**src/rtl/ls_pkg.sv**
```systemverilog
// Shared definitions for the load/store sequencer.
// Holds the op encodings, the sequencer state encoding, lane widths for
// sub-word accesses and the load zero-extension helper.
package ls_pkg;

  localparam logic [2:0] OP_LW = 3'd0;
  localparam logic [2:0] OP_LH = 3'd1;
  localparam logic [2:0] OP_LB = 3'd2;
  localparam logic [2:0] OP_SW = 3'd4;
  localparam logic [2:0] OP_SH = 3'd5;
  localparam logic [2:0] OP_SB = 3'd6;

  localparam int unsigned LANE_HALF = 16;
  localparam int unsigned LANE_BYTE = 8;

  // Wide enough for MEM_LAT-1 with MEM_LAT up to 3.
  localparam int unsigned CNT_W = 2;

  typedef enum logic [1:0] {
    IDLE    = 2'd0,
    RD_WAIT = 2'd1,
    WRITE   = 2'd2,
    FINISH  = 2'd3
  } state_e;

  // Zero-extend the low-order lane of a fetched word for a load op.
  function automatic logic [31:0] load_extend(input logic [2:0] op, input logic [31:0] word);
    logic [31:0] res;
    res = word;
    if (op == OP_LH) begin
      res = {{(32 - LANE_HALF){1'b0}}, word[LANE_HALF-1:0]};
    end else if (op == OP_LB) begin
      res = {{(32 - LANE_BYTE){1'b0}}, word[LANE_BYTE-1:0]};
    end
    return res;
  endfunction

endpackage

```
**src/rtl/store_lane_merge.sv**
```systemverilog
// Store lane merge: builds the word written to memory.
// Full-word stores pass store_data through; sub-word stores keep the upper
// bits of the previously read word (mdr) and replace the low-order lane.
// Ports:
//   op         - latched opcode
//   mdr        - word read during the read-modify-write
//   store_data - register value being stored
//   mem_wdata  - merged write word
module store_lane_merge
  import ls_pkg::*;
(
  input  logic [2:0]  op,
  input  logic [31:0] mdr,
  input  logic [31:0] store_data,
  output logic [31:0] mem_wdata
);

  always_comb begin
    mem_wdata = store_data;
    if (op == OP_SH) begin
      mem_wdata = {mdr[31:LANE_HALF], store_data[LANE_HALF-1:0]};
    end else if (op == OP_SB) begin
      mem_wdata = {mdr[31:LANE_BYTE], store_data[LANE_BYTE-1:0]};
    end
  end

endmodule

```
**src/rtl/load_store_sequencer.sv**
```systemverilog
// Multicycle load/store sequencer (LW/LH/LB/SW/SH/SB).
// Drives the shared memory port, owns the memory data register and performs
// read-modify-write for sub-word stores. All outputs decode from registers.
// Ports:
//   clk, reset           - clock, synchronous active-high reset
//   start, op, addr      - request (sampled only while idle)
//   store_data           - value to store
//   mem_rdata            - memory read data
//   mem_addr/wr/wdata    - memory port (zero outside RD_WAIT/WRITE)
//   mdr                  - raw last word read
//   load_data            - zero-extended result of the last completed load
//   busy, done, err      - status; done/err are one-cycle pulses
module load_store_sequencer
  import ls_pkg::*;
#(
  parameter int unsigned MEM_LAT = 1
) (
  input  logic        clk,
  input  logic        reset,
  input  logic        start,
  input  logic [2:0]  op,
  input  logic [31:0] addr,
  input  logic [31:0] store_data,
  input  logic [31:0] mem_rdata,
  output logic [31:0] mem_addr,
  output logic        mem_wr,
  output logic [31:0] mem_wdata,
  output logic [31:0] mdr,
  output logic [31:0] load_data,
  output logic        busy,
  output logic        done,
  output logic        err
);

  localparam logic [CNT_W-1:0] CntInit = CNT_W'(MEM_LAT - 1);

  state_e           state_q, state_d;
  logic [CNT_W-1:0] cnt_q, cnt_d;
  logic [2:0]       op_q, op_d;
  logic [31:2]      waddr_q, waddr_d;
  logic [31:0]      sdata_q, sdata_d;
  logic             errp_q, errp_d;
  logic [31:0]      mdr_q, mdr_d;
  logic [31:0]      ld_q, ld_d;
  logic [31:0]      merged;
  logic             req_bad;

  // Illegal opcode (x11) or misaligned word/half access.
  always_comb begin
    req_bad = 1'b0;
    if (op[1:0] == 2'b11) begin
      req_bad = 1'b1;
    end else if (op[1:0] == 2'b00) begin
      req_bad = (addr[1:0] != 2'b00);
    end else if (op[1:0] == 2'b01) begin
      req_bad = addr[0];
    end
  end

  always_ff @(posedge clk) begin
    if (reset) begin
      state_q <= IDLE;
      cnt_q   <= '0;
      op_q    <= '0;
      waddr_q <= '0;
      sdata_q <= '0;
      errp_q  <= 1'b0;
      mdr_q   <= '0;
      ld_q    <= '0;
    end else begin
      state_q <= state_d;
      cnt_q   <= cnt_d;
      op_q    <= op_d;
      waddr_q <= waddr_d;
      sdata_q <= sdata_d;
      errp_q  <= errp_d;
      mdr_q   <= mdr_d;
      ld_q    <= ld_d;
    end
  end

  always_comb begin
    state_d = state_q;
    cnt_d   = cnt_q;
    op_d    = op_q;
    waddr_d = waddr_q;
    sdata_d = sdata_q;
    errp_d  = errp_q;
    mdr_d   = mdr_q;
    ld_d    = ld_q;
    unique case (state_q)
      IDLE: begin
        if (start) begin
          op_d    = op;
          waddr_d = addr[31:2];
          sdata_d = store_data;
          errp_d  = req_bad;
          cnt_d   = CntInit;
          if (req_bad) begin
            state_d = FINISH;
          end else if (op == OP_SW) begin
            state_d = WRITE;
          end else begin
            state_d = RD_WAIT;
          end
        end
      end
      RD_WAIT: begin
        if (cnt_q == '0) begin
          mdr_d = mem_rdata;
          // op[2] set means a store; only loads update load_data.
          if (!op_q[2]) begin
            ld_d    = load_extend(op_q, mem_rdata);
            state_d = FINISH;
          end else begin
            state_d = WRITE;
          end
        end else begin
          cnt_d = cnt_q - 1'b1;
        end
      end
      WRITE: begin
        state_d = FINISH;
      end
      FINISH: begin
        errp_d  = 1'b0;
        state_d = IDLE;
      end
      default: begin
        state_d = IDLE;
      end
    endcase
  end

  store_lane_merge u_merge (
    .op        (op_q),
    .mdr       (mdr_q),
    .store_data(sdata_q),
    .mem_wdata (merged)
  );

  always_comb begin
    busy      = (state_q != IDLE);
    done      = (state_q == FINISH);
    err       = (state_q == FINISH) && errp_q;
    mem_wr    = (state_q == WRITE);
    mem_addr  = '0;
    mem_wdata = '0;
    if (state_q == RD_WAIT || state_q == WRITE) begin
      mem_addr = {waddr_q, 2'b00};
    end
    if (state_q == WRITE) begin
      mem_wdata = merged;
    end
    mdr       = mdr_q;
    load_data = ld_q;
  end

endmodule
```
**config.mk**
```make
export PLATFORM = ihp-sg13g2
export DESIGN_NAME = load_store_sequencer
export DESIGN_NICKNAME = d
export VERILOG_FILES = /design/src/rtl/ls_pkg.sv /design/src/rtl/store_lane_merge.sv /design/src/rtl/load_store_sequencer.sv
export SDC_FILE = /design/constraint.sdc
export NUM_CORES = 1
export LEC_CHECK = 0
export ABC_AREA = 1
export ABC_CLOCK_PERIOD_IN_PS = 2400
export BUFFER_PORTS_ARGS = -buffer_cell sg13g2_buf_2
export CAP_MARGIN = 20
export CORE_MARGIN = 20
export CORE_UTILIZATION = 56
export DETAILED_ROUTE_END_ITERATION = 8
export GPL_ROUTABILITY_DRIVEN = 0
export GPL_TIMING_DRIVEN = 0
export PLACE_DENSITY = 0.93
export SLEW_MARGIN = 20
export SYNTH_ARGS = -nofsm -noshare
export SYNTH_HDL_FRONTEND = slang
export SYNTH_SLANG_ARGS = --single-unit
```
**constraint.sdc**
```tcl
create_clock -name clk -period 2.4 [get_ports clk]
set_input_delay 0.24 -clock clk [delete_from_list [all_inputs] [get_ports clk]]
set_output_delay 0.24 -clock clk [all_outputs]
set_load 0.01 [all_outputs]
```
**Yosys cells after proc, flatten, opt, wreduce, memory -nomap -nowiden**

Cells that the tools add are included.

- Add/sub/neg operators: 1
- Eq/ne operators: 13
- Mux-type cells: 20
- Bitwise logic cells: 1
- Reductions and logical operators: 15

Operators by type and width:

| cell | count |
|---|---|
| $mux W32 | 6 |
| $mux W2 | 6 |
| $eq A3 B3 Y1 const B | 3 |
| $pmux W2 S4 | 1 |
| $reduce_and A2 Y1 | 4 |
| $reduce_bool A2 Y1 | 4 |
| $eq A2 B2 Y1 const B | 3 |
| $logic_not A2 Y1 | 3 |
| $ne A2 B2 Y1 const B | 3 |
| $reduce_and A3 Y1 | 2 |
| $mux W1 | 5 |
| $eq A2 B1 Y1 const B | 2 |
| $pmux W2 S2 | 1 |
| $eq A3 B1 Y1 const B | 1 |
| $eq A3 B2 Y1 const B | 1 |
| $pmux W1 S2 | 1 |
| $sub A2 B1 Y2 const B | 1 |
| $logic_and A1 B1 Y1 | 1 |
| $logic_or A1 B1 Y1 | 1 |
| $not A1 Y1 | 1 |

- Bits in registers: 134
- Input bits: 102
- Output and inout bits: 132
- Logic and storage cells: 58

**Logic depth before layout (Yosys ltp)**

Gate-level depths: netlist of the first run.

- Depth in word-level cells: 7
- Mapped depth: 9
- Depth with buffers taken out: 8

**Hierarchy**

From an unflattened synthesis of the first run, not the netlist that was laid out.

- Cell total of the unflattened synthesis: 783
- Area total of the unflattened synthesis: 11880.7 um^2

By module, submodules not included:

| module | instances | cells each | area each (um^2) | sequential area each (um^2) |
|---|---|---|---|---|
| load_store_sequencer | 1 | 691 | 11073.3 | 6564.5 |
| store_lane_merge | 1 | 92 | 807.4 | 0.0 |

**Worst setup path before layout of the first run**

OpenSTA, ideal clock, no wires.

- Path type: register to output
- Start: register op_q[1]
- End: output port mem_wdata[22]
- Data arrival time: 0.756 ns
- Data required time: 2.160 ns
- Setup slack: 1.404 ns
- Cell stages (with the launch flop): 7
- Buffers on the path: 2
- Path through: dfrbpq_1 xnor2_1 buf_4 nor2_2 buf_2 o21ai_1 a21oi_1

- Cells in the longest elaborated chain, start to end: 4

RTL lines:

| element | RTL line | source |
|---|---|---|
| from (decl) | load_store_sequencer.sv:39 | `logic [2:0] op_q, op_d;` |
| from (signal assigned) | load_store_sequencer.sv:73 | `op_q <= op_d;` |
| $eq A3 B3 Y1 | store_lane_merge.sv:22 | `end else if (op == OP_SB) begin` |
| $mux W32 | store_lane_merge.sv:22 |  |
| $mux W32 * | store_lane_merge.sv:20 | `if (op == OP_SH) begin` |
| $mux W32 * | load_store_sequencer.sv:152 | `if (state_q == WRITE) begin` |
| to (decl) | load_store_sequencer.sv:27 | `output logic [31:0] mem_wdata,` |

Every way passes the cells marked *; elsewhere a longest branch is shown, timed or not.

**Worst setup path after layout of the first run**

- Start: register op_q[0]
- End: output port mem_wdata[15]

The elaborated chain is that of the path after synthesis.

==> results of run 1 <==
## cell families (layout without fill, tap and decap cells)
kind of cell / count (synthesis) / after routing / synth area share (%)
buffers and inverters: 176 / 514 / 12.3
xor gates and xnor gates: 2 / 2 / 0.250
other: 2 / 136 / 0.125
and+or+nand+nor: 107 / 107 / 7.30
DFF: 134 / 134 / 56.5
AOI/OAI and AO/OA: 299 / 299 / 23.5
## metal layers
layer   vias to the layer above  part of all wire, %  routed length (um)
Metal5                        -                0.046                  15
Metal4                        4                  5.4                1750
Metal1                     3275                    -                   -
Metal3                      272                   43               14000
Metal2                     3005                   52               16800
## how the worst max path moves through the flow
stage                         start  slack [ns]  cells past startpoint                   end
2_1_floorplan  op_q[1]$_SDFFE_PP0P_        1.40                      6         mem_wdata[22]
3_3_place_gp   op_q[0]$_SDFFE_PP0P_        1.18                      7         mem_wdata[15]
3_5_place_dp                  reset        0.71                     10  mdr[30]$_SDFFE_PP0P_
4_1_cts        op_q[0]$_SDFFE_PP0P_        0.48                      9         mem_wdata[15]
5_1_grt        op_q[0]$_SDFFE_PP0P_        0.39                      9         mem_wdata[15]
6_report       op_q[0]$_SDFFE_PP0P_        0.46                      9         mem_wdata[15]
## report_power, final
group	internal [mW]	total, mW	switching, mW
clock	1.98	2.84	0.856
combinational	0.605	1.52	0.916
sequential	3.59	3.73	0.138
## layout make-up
cell class | instances | area share, %
plain buffers | 58 | 4.67
clock buffers | 49 | 9.07
clock inverters | 6 | 0.197
inverters | 118 | 3.97
multi-input cells | 408 | 21.7
flip-flops and latches | 134 | 39.6
tie cells | 136 | 5.95
repair buffers | 283 | 14.9
## per-stage QoR
step | power, mW | setup slack (ns) | cell area [um2]
4_1_cts | 8.06 | 0.483 | 16600
3_3_place_gp | 5.09 | 1.18 | 14700
3_5_place_dp | 5.23 | 0.706 | 15100
6_report | 8.09 | 0.459 | 16600
5_1_grt | 8.35 | 0.394 | 16600
2_1_floorplan | 4.54 | 1.40 | 12600
## worst register-to-register path, stage by stage, from the launching register on
cell and delay (ns):
dfrbpq_1 0.23, inv_1 0.07, nor2_2 0.09, nand2_2 0.09
nor2_2 0.08, buf_8 0.08, buf_1 0.25, buf_8 0.16
buf_1 0.20, o21ai_1 0.11, a21oi_1 0.09
## flip-flops by register name (all words and copies together), names as in the netlist
| signal | count |
|---|---|
| errp_q | 1 |
| op_q | 3 |
| waddr_q | 30 |
| sdata_q | 32 |
| cnt_q | 2 |
| mdr | 32 |
| load_data | 32 |
| state_q | 2 |
## cells in the final DEF (no fill, tap or decap)
cell type	count
buf_2	243
a21oi_1	157
o21ai_1	140
dfrbpq_1	134
tiehi	134
inv_1	121
buf_1	73
nor2_1	61
buf_8	46
nand2_1	19
buf_16	17
buf_4	11
nor3_1	11
nor2_2	6
nand3_1	4
inv_2	2
xnor2_1	2
nand2_2	2
a21oi_2	2
nand2b_1	2
tielo	2
inv_8	1
nand4_1	1
and4_1	1
==> results_dict.tcl, run 1 <==
set metrics [dict create \
    status "finished with violations" \
    violations "fanout limit" \
    critPathKind "reg2out" \
    wl_per_cell_um 27.4 \
    critPathSlowestCell "nor2_2" \
    clk_pin_slew_ns 0.03 \
    grt_setup_unrepaired "false" \
    num-nets-final 1290 \
    busiest_layer "Metal2" \
    core_mm2 0.0201 \
    hpwlAfterDp_um 25400 \
    fmax_mhz 515 \
    drt_wl_total_um 32600 \
    taps 0 \
    placedCellCount 1137 \
    hold_class "in2reg" \
    path_buf_inv 5 \
    finalSetupTns_ns 0 \
    synth_seq_cells 134 \
    drv_fanout 1 \
    drt_iter0_markers 609 \
    cp_cell_sequence "inv_1 -> nand2_2 -> buf_1 -> nor2_2 -> buf_8 -> buf_1 -> o21ai_1 -> a21oi_1 -> buf_2" \
    ys_warn_count 1 \
    die_w_um 184 \
    syn_area_per_cell_um2 16.1 \
    ios 234 \
    die_area_mm2 0.0339 \
    vias_per_cell 5.50 \
    ctsHoldBuffers 0 \
    initial_core_util_pct 57.9 \
    use_metal2_pct 32.9 \
    gr-usage-metal3_pct 19.5 \
    hold_path_end "sdata_q[23]$_SDFFE_PP0P_" \
    maxSlewHeadroom_pct 88.5 \
    fin_crit_sh_pct 80.9 \
    required_ns 2.16 \
    ir_worst_vdd_mv 4.51 \
    antenna_found_initial 0 \
    synth_cells 720 \
    clockBufferDepth 3 \
    path_max_fanout 8 \
    synth_top_area_cell "dfrbpq_1" \
    seqCellArea_mm2 0.00656 \
    post-route-util_pct 82.7 \
    yosysMostFrequentCell "a21oi_1" \
    cts_inserted_buffers 49 \
    synthTopCellsByCount "157 x a21oi_1, 140 x o21ai_1, 134 x dfrbpq_1, 115 x inv_1, 61 x nor2_1" \
    period_minus_slack_ns 1.94 \
    clkLatencyLatePin_ns 0.37 \
    reg2reg_slack_ns 0.82 \
    cts_tree "done" \
    cp.arrival_ns 1.70 \
    cp_common_cell "buf_1" \
    grt_pass1_wl_um 48100 \
    cts_sinks 134 \
    whs_path_depth 3 \
    synth_cell_type_count 24 \
    fill_cells 722 \
    grt_pass1_vias 6647 \
    finalSetupViolations 0 \
    worstSetupEndpointType "primary output" \
    rr_worst_depth 10 \
    layout-drive-gt1-share_pct 27.7 \
    overflow 0 \
    multi_input_area_mm2 0.00360 \
    groute.usage.overall_pct 12.8 \
    r2r_end "load_data[8]$_SDFFE_PP0P_" \
    port_buffers 230 \
    cp_slowest_stage_delay_ns 0.21 \
    tightestPinTransition_ns 0.289 \
    synthTopCellsByArea "dfrbpq_1 57%, a21oi_1 12%, o21ai_1 11%" \
    synthFlopType "dfrbpq_1" \
    syn_area_mm2 0.0116 \
    area_growth_pct 42.9 \
    ctsResizeCount 0 \
    drt-pass1-iter-count 4 \
    reg2reg_from "state_q[0]$_SDFFE_PP0P_" \
    root_buffer "buf_8" \
    min_from "store_data[23]" \
    num_vias 6556 \
    ant_nets 0 \
    yosysSeqAreaShare_pct 56.5 \
    cap_viol_max_count 0 \
    finClkSkew_ns 0.00875 \
    hold_ws_ns 0.0372 \
    drv_slew 0 \
    synth_top_area_share_pct 56.5 \
    startpoint_type "flip-flop" \
    metal4_usage_pct 0.496 \
    die_y_um 184 \
    fp-row-count 37 \
    drc 0 \
    cp_top_family "buffers and inverters" \
    grt_max_degree 17 \
    leakage_nw 367 \
    power_density_mw_per_mm2 487 \
    layout.cells.non_filler 1192 \
    antenna_cells 0 \
    htree_levels 5 \
    final_hold_viol_count 0 \
    postCtsSetupBuffers 0 \
]
(Power assumes the default switching activity.)
==> run 2, diff against run 1 <==
ABC_CLOCK_PERIOD_IN_PS = 1700   (was 2400)
CORE_UTILIZATION = 47   (was 56)
PLACE_DENSITY = 0.84   (was 0.93)
clock period = 1.7 ns   (was 2.4 ns; I/O delays follow)
==> run 2 against run 1 <==
Net effect:
- count of clock-buffer cells in the layout unchanged
- first-iteration DRC count is 32% lower
- sequential share of layout area shrank 2.8 points
- die area grew 15%
- register-to-register slack got worse by 0.64 ns
- hold slack got worse by 0.019 ns
- the run still ends with fanout limit unresolved
- clock skew decreased by 0.0041 ns
- critical path type unchanged
==> results_dict.tcl, run 2 (synthesized netlist as in run 1, its figures left out) <==
set metrics [dict create \
    status "finished with violations" \
    violations "fanout limit" \
    final_cell_mix "251 x buf_2, 155 x a21oi_1, 140 x o21ai_1, 134 x dfrbpq_1, 134 x tiehi" \
    cts_sinks 134 \
    taps 0 \
    required_ns 1.53 \
    hold_class "in2reg" \
    hpwlAfterDp_um 25700 \
    startpoint_type "flip-flop" \
    tightestPinTransition_ns 0.279 \
    path_max_fanout 8 \
    ios 234 \
    core_mm2 0.0237 \
    final_hold_viol_count 0 \
    finalSetupTns_ns 0 \
    clkLatencyLatePin_ns 0.37 \
    num-nets-final 1368 \
    clockBufferDepth 3 \
    cap_viol_max_count 0 \
    initial_core_util_pct 48.9 \
    cts_inserted_buffers 49 \
    layout.cells.non_filler 1270 \
    power.internal_mw 8.83 \
    crit_start "op_q[1]$_SDFFE_PP0P_" \
    die_w_um 197 \
    critPathKind "reg2out" \
    leakage_nw 524 \
    drc 0 \
    root_buffer "buf_8" \
    num_vias 6873 \
    comb_power_share_pct 19.8 \
    ir_worst_vdd_mv 23.3 \
    period_minus_slack_ns 1.64 \
    worstSetupEndpointType "primary output" \
    finalSetupViolations 0 \
    wl_per_cell_um 27.4 \
    hold_path_end "waddr_q[8]$_SDFFE_PP0P_" \
    area_growth_pct 54.0 \
    antenna_cells 0 \
    die_y_um 197 \
    cp.arrival_ns 1.47 \
    vias_per_cell 5.41 \
    clk_pin_slew_ns 0.02 \
    ant_nets 0 \
    groute.usage.overall_pct 11.5 \
    overflow 0 \
    min_from "addr[8]" \
    drt-pass1-iter-count 5 \
    layout_setup_ws_ns 0.0552 \
    switching_share_pct 23.3 \
    port_buffers 230 \
    p_sw_mw 2.68 \
    reg2reg_from "state_q[0]$_SDFFE_PP0P_" \
    htree_levels 5 \
    drt_wl_total_um 34800 \
    die_area_mm2 0.0389 \
    seqPwrFrac_pct 45.7 \
    cts_tree "done" \
    r2r_end "load_data[24]$_SDFFE_PP0P_" \
    finClkSkew_ns 0.00469 \
    fmax_mhz 608 \
    antenna_found_initial 0 \
    maxSlewHeadroom_pct 88.9 \
    fp-row-count 40 \
    p_clk_share_pct 34.5 \
    rr_worst_depth 10 \
    drv_fanout 1 \
    drt_iter0_markers 412 \
    whs_path_depth 3 \
    fin_crit_sh_pct 96.8 \
    final_common_cell "buf_2" \
    reg2reg_slack_ns 0.18 \
    layout-drive-gt1-share_pct 26.9 \
    power_density_mw_per_mm2 644 \
    grt_pass1_wl_um 49700 \
    grt_pass1_vias 6693 \
    place_ws_ns 0.0634 \
    drv_slew 0 \
    grt_max_degree 17 \
    placedCellCount 1137 \
]
==> run 2: cell count changes in the layout (fill, tap and decap cells not counted) <==
cell	change
buf_2	+8
a21oi_1	-2
buf_8	+1
buf_4	+1
dlygate4sd3_1	+74
buf_1	-6
a21oi_2	+2
==> run 2: routing by layer <==
metal   up-vias  track usage [%]  wire (um)
Metal1     3432                -          -
Metal2     3152             29.0      18300
Metal3      289             17.8      14800
Metal4        0            0.719       1780
Metal5        -                0          0
==> run 2: layout make-up <==
type / instances / area (um2)
clock inverter: 6 / 32.7
timing repair buffer: 361 / 3740
tie: 136 / 987
buffer: 58 / 784
inverter: 118 / 659
fill: 1009 / 5850
multi-input combinational: 408 / 3610
clock buffer: 49 / 1500
sequential: 134 / 6560
==> run 2: how the worst max path moves through the flow <==
stage,to,slack (ns),cells after the start
floorplan,mem_wdata[22],0.77,6
global placement,mem_wdata[15],0.54,7
detailed placement,sdata_q[5]$_SDFFE_PP0P_,0.06,10
CTS,mem_wdata[20],0.02,8
global route,mem_wdata[23],-0.03,8
finish,mem_wdata[23],0.06,8
==> run 2: stage by stage <==
step                util, %  instance area [um2]  hold WS, ns  power (mW)
floorplan                 -                12600        0.263        6.41
global placement       61.8                14700        0.274        7.20
detailed placement     63.4                15100        0.275        7.38
CTS                    74.7                17700     0.000773        11.4
global route           75.3                17900     0.000792        11.9
finish                 75.3                17900       0.0179        11.5
==> run 2: what timing repair did <==
item	4_1_cts	5_1_grt
endpoints found under the setup margin	6	30
pin swaps	1	3
hold buffers	69	5
resized for setup	1	14
setup buffers	1	3
hold endpoints to repair	74	5
==> run 2: worst max-delay path, cell delays in order, from the launching register on <==
cell      delay, ns
dfrbpq_1       0.20
xnor2_1        0.13
buf_8          0.10
nor2_2         0.11
buf_2          0.12
buf_4          0.12
o21ai_1        0.11
a21oi_2        0.11
buf_2          0.11
==> run 2: power groups by stage <==
stage | Sequential, mW | Clock, mW | Combinational [mW]
final | 5.26 | 3.97 | 2.28
after global routing | 5.30 | 4.14 | 2.49
after CTS | 5.26 | 3.97 | 2.21
after detailed placement | 5.29 | 0 | 2.09
after global placement | 5.27 | 0 | 1.94
after floorplan | 5.31 | 0 | 1.10
==> run 3, diff against run 2 <==
CORE_UTILIZATION = 28   (was 47)
PLACE_DENSITY = 0.56   (was 0.84)
==> run 3 against run 2 <==
Net effect:
- the run still ends with fanout limit unresolved
- worst setup slack better by 0.083 ns
- combinational power increased by 4%
- cell count increased by 1.3%
- critical path depth rose by 1
- hold slack better by 0.0039 ns
- sequential power about the same
- cell area is 1.5% higher
- total power increased by 0.73%
- sequential share of layout area is 0.53 points lower
- maximum frequency increased by 5.3%
- critical endpoint is now mem_wdata[14]
- largest cell class unchanged
==> results_dict.tcl, run 3 (synthesized netlist as in run 1, its figures left out) <==
set metrics [dict create \
    htree_levels 5 \
    die_y_um 244 \
    drt-pass1-iter-count 4 \
    fp-row-count 53 \
    reg2reg_from "state_q[0]$_SDFFE_PP0P_" \
    cap_viol_max_count 0 \
    finClkSkew_ns 0.00533 \
    grt_max_degree 17 \
    p_sw_mw 2.72 \
    num-nets-final 1384 \
    violations "fanout limit" \
    worstSetupEndpointType "primary output" \
    comb_power_share_pct 20.4 \
    cts_inserted_buffers 49 \
    path_buf_inv 5 \
    tightestPinTransition_ns 0.282 \
    whs_path_depth 3 \
    final_hold_viol_count 0 \
    hold_path_end "load_data[31]$_SDFFE_PP0P_" \
    period_minus_slack_ns 1.56 \
    leakage_nw 1530 \
    switching_share_pct 23.5 \
    wl_per_cell_um 28.6 \
    drc 0 \
    vias_per_cell 5.02 \
    grt_pass1_wl_um 52600 \
    groute.usage.overall_pct 8.11 \
    clkLatencyLatePin_ns 0.37 \
    cts_sinks 134 \
    layout-drive-gt1-share_pct 26.7 \
    antenna_cells 0 \
    cp_slowest_stage_delay_ns 0.19 \
    root_buffer "buf_8" \
    initial_core_util_pct 28.5 \
    cp.arrival_ns 1.39 \
    post-route-util_pct 44.6 \
    hpwlAfterDp_um 29000 \
    die_w_um 244 \
    rr_worst_depth 9 \
    area_growth_pct 56.2 \
    layout.cells.non_filler 1286 \
    critPathSlowestCell "dfrbpq_1" \
    status "finished with violations" \
    fmax_mhz 640 \
    ant_nets 0 \
    required_ns 1.53 \
    final_cell_mix "246 x buf_2, 155 x a21oi_1, 140 x o21ai_1, 134 x dfrbpq_1, 134 x tiehi" \
    critPathKind "reg2out" \
    ios 234 \
    finalSetupViolations 0 \
    seqPwrFrac_pct 45.2 \
    crit_start "op_q[0]$_SDFFE_PP0P_" \
    cts_tree "done" \
    num_vias 6453 \
    drv_fanout 1 \
    multi_input_area_mm2 0.00361 \
    clk_pin_slew_ns 0.03 \
    grt_pass1_vias 6891 \
    core_mm2 0.0407 \
    drt_wl_total_um 36700 \
    cp_common_cell "buf_4" \
    power.internal_mw 8.87 \
    placedCellCount 1137 \
    seqCellArea_mm2 0.00656 \
    hold_class "in2reg" \
    drt_iter0_markers 260 \
    path_max_fanout 8 \
    fin_crit_sh_pct 91.9 \
    min_from "mem_rdata[31]" \
    final_common_cell "buf_2" \
    startpoint_type "flip-flop" \
    clockBufferDepth 3 \
    die_area_mm2 0.0594 \
    cp_cell_sequence "inv_1 -> nand2_2 -> buf_4 -> nor2_2 -> buf_8 -> buf_4 -> o21ai_1 -> a21oi_2 -> buf_2" \
    fill_cells 2530 \
    power_density_mw_per_mm2 639 \
    drv_slew 0 \
    port_buffers 230 \
    taps 0 \
    reg2reg_slack_ns 0.19 \
    overflow 0 \
    ir_worst_vdd_mv 8.65 \
    antenna_found_initial 0 \
    maxSlewHeadroom_pct 88.8 \
    cp_top_family "buffers and inverters" \
    p_clk_share_pct 34.4 \
    r2r_end "mdr[29]$_SDFFE_PP0P_" \
]
-- run 3: changes by cell type in the layout (fill, tap and decap cells not counted) --
cell	delta
buf_1	+4
buf_2	-5
buf_4	+5
buf_8	+1
dlygate4sd3_1	+11
-- run 3: cell type report --
class                   count  share of cell area (%)
plain buffers              58                    4.35
multi-input cells         408                    19.9
flip-flops and latches    134                    36.2
inverters                 118                    3.63
clock inverters             6                   0.180
repair buffers            377                    22.0
tie cells                 136                    5.44
clock buffers              49                    8.29
-- run 3: worst max-delay path by stage --
stage	slack [ns]	to	depth (start not counted)
after floorplan	0.77	mem_wdata[22]	6
after global placement	0.44	mem_wdata[21]	6
after detailed placement	-0.30	mdr[29]$_SDFFE_PP0P_	10
after CTS	0.01	mem_wdata[21]	8
after global routing	-0.0006	mem_wdata[26]	8
final	0.14	mem_wdata[14]	9
-- run 3: power by group through the flow --
| stage | Combinational (mW) | Clock, mW | Sequential, mW |
|---|---|---|---|
| global placement | 2.08 | 0 | 5.26 |
| CTS | 2.37 | 4.04 | 5.24 |
| finish | 2.37 | 3.99 | 5.24 |
| detailed placement | 2.22 | 0 | 5.27 |
| floorplan | 1.10 | 0 | 5.31 |
| global route | 2.64 | 4.21 | 5.28 |
-- run 3: stage by stage --
stage | total power [mW] | instance area [um2] | TNS [ns] | hold WS (ns) | setup slack (ns)
floorplan | 6.41 | 12600 | 0 | 0.263 | 0.774
global placement | 7.34 | 14700 | 0 | 0.277 | 0.439
detailed placement | 7.49 | 15100 | -2.05 | 0.275 | -0.297
CTS | 11.6 | 17900 | 0 | 0.000110 | 0.0146
global route | 12.1 | 18100 | -0.000617 | 0.00313 | -0.000617
finish | 11.6 | 18100 | 0 | 0.0219 | 0.138
-- run 3: timing repair --
| action | 4_1_cts | 5_1_grt |
|---|---|---|
| hold endpoints to repair | 87 | 4 |
| endpoints found under the setup margin | 21 | 41 |
| hold buffers | 81 | 4 |
| resized for setup | 7 | 16 |
| pin swaps | 2 | 3 |
| setup buffers | 3 | 6 |
-- run 3: routing by layer --
layer / track usage, % / wire length, um / share of wire [%]
Metal4: 0.0149 / 690 / 1.9
Metal2: 20.2 / 19600 / 53
Metal5: 0 / 0 / 0
Metal3: 13.0 / 16500 / 45
-- run 3: tightest hold or removal path, delay by kind of cell --
| family | cells | cell delay [ns] |
|---|---|---|
| buffers and inverters | 1 | 0.07 |
| AND/OR/NAND/NOR | 1 | 0.03 |
| AO/OA/AOI/OAI | 1 | 0.08 |
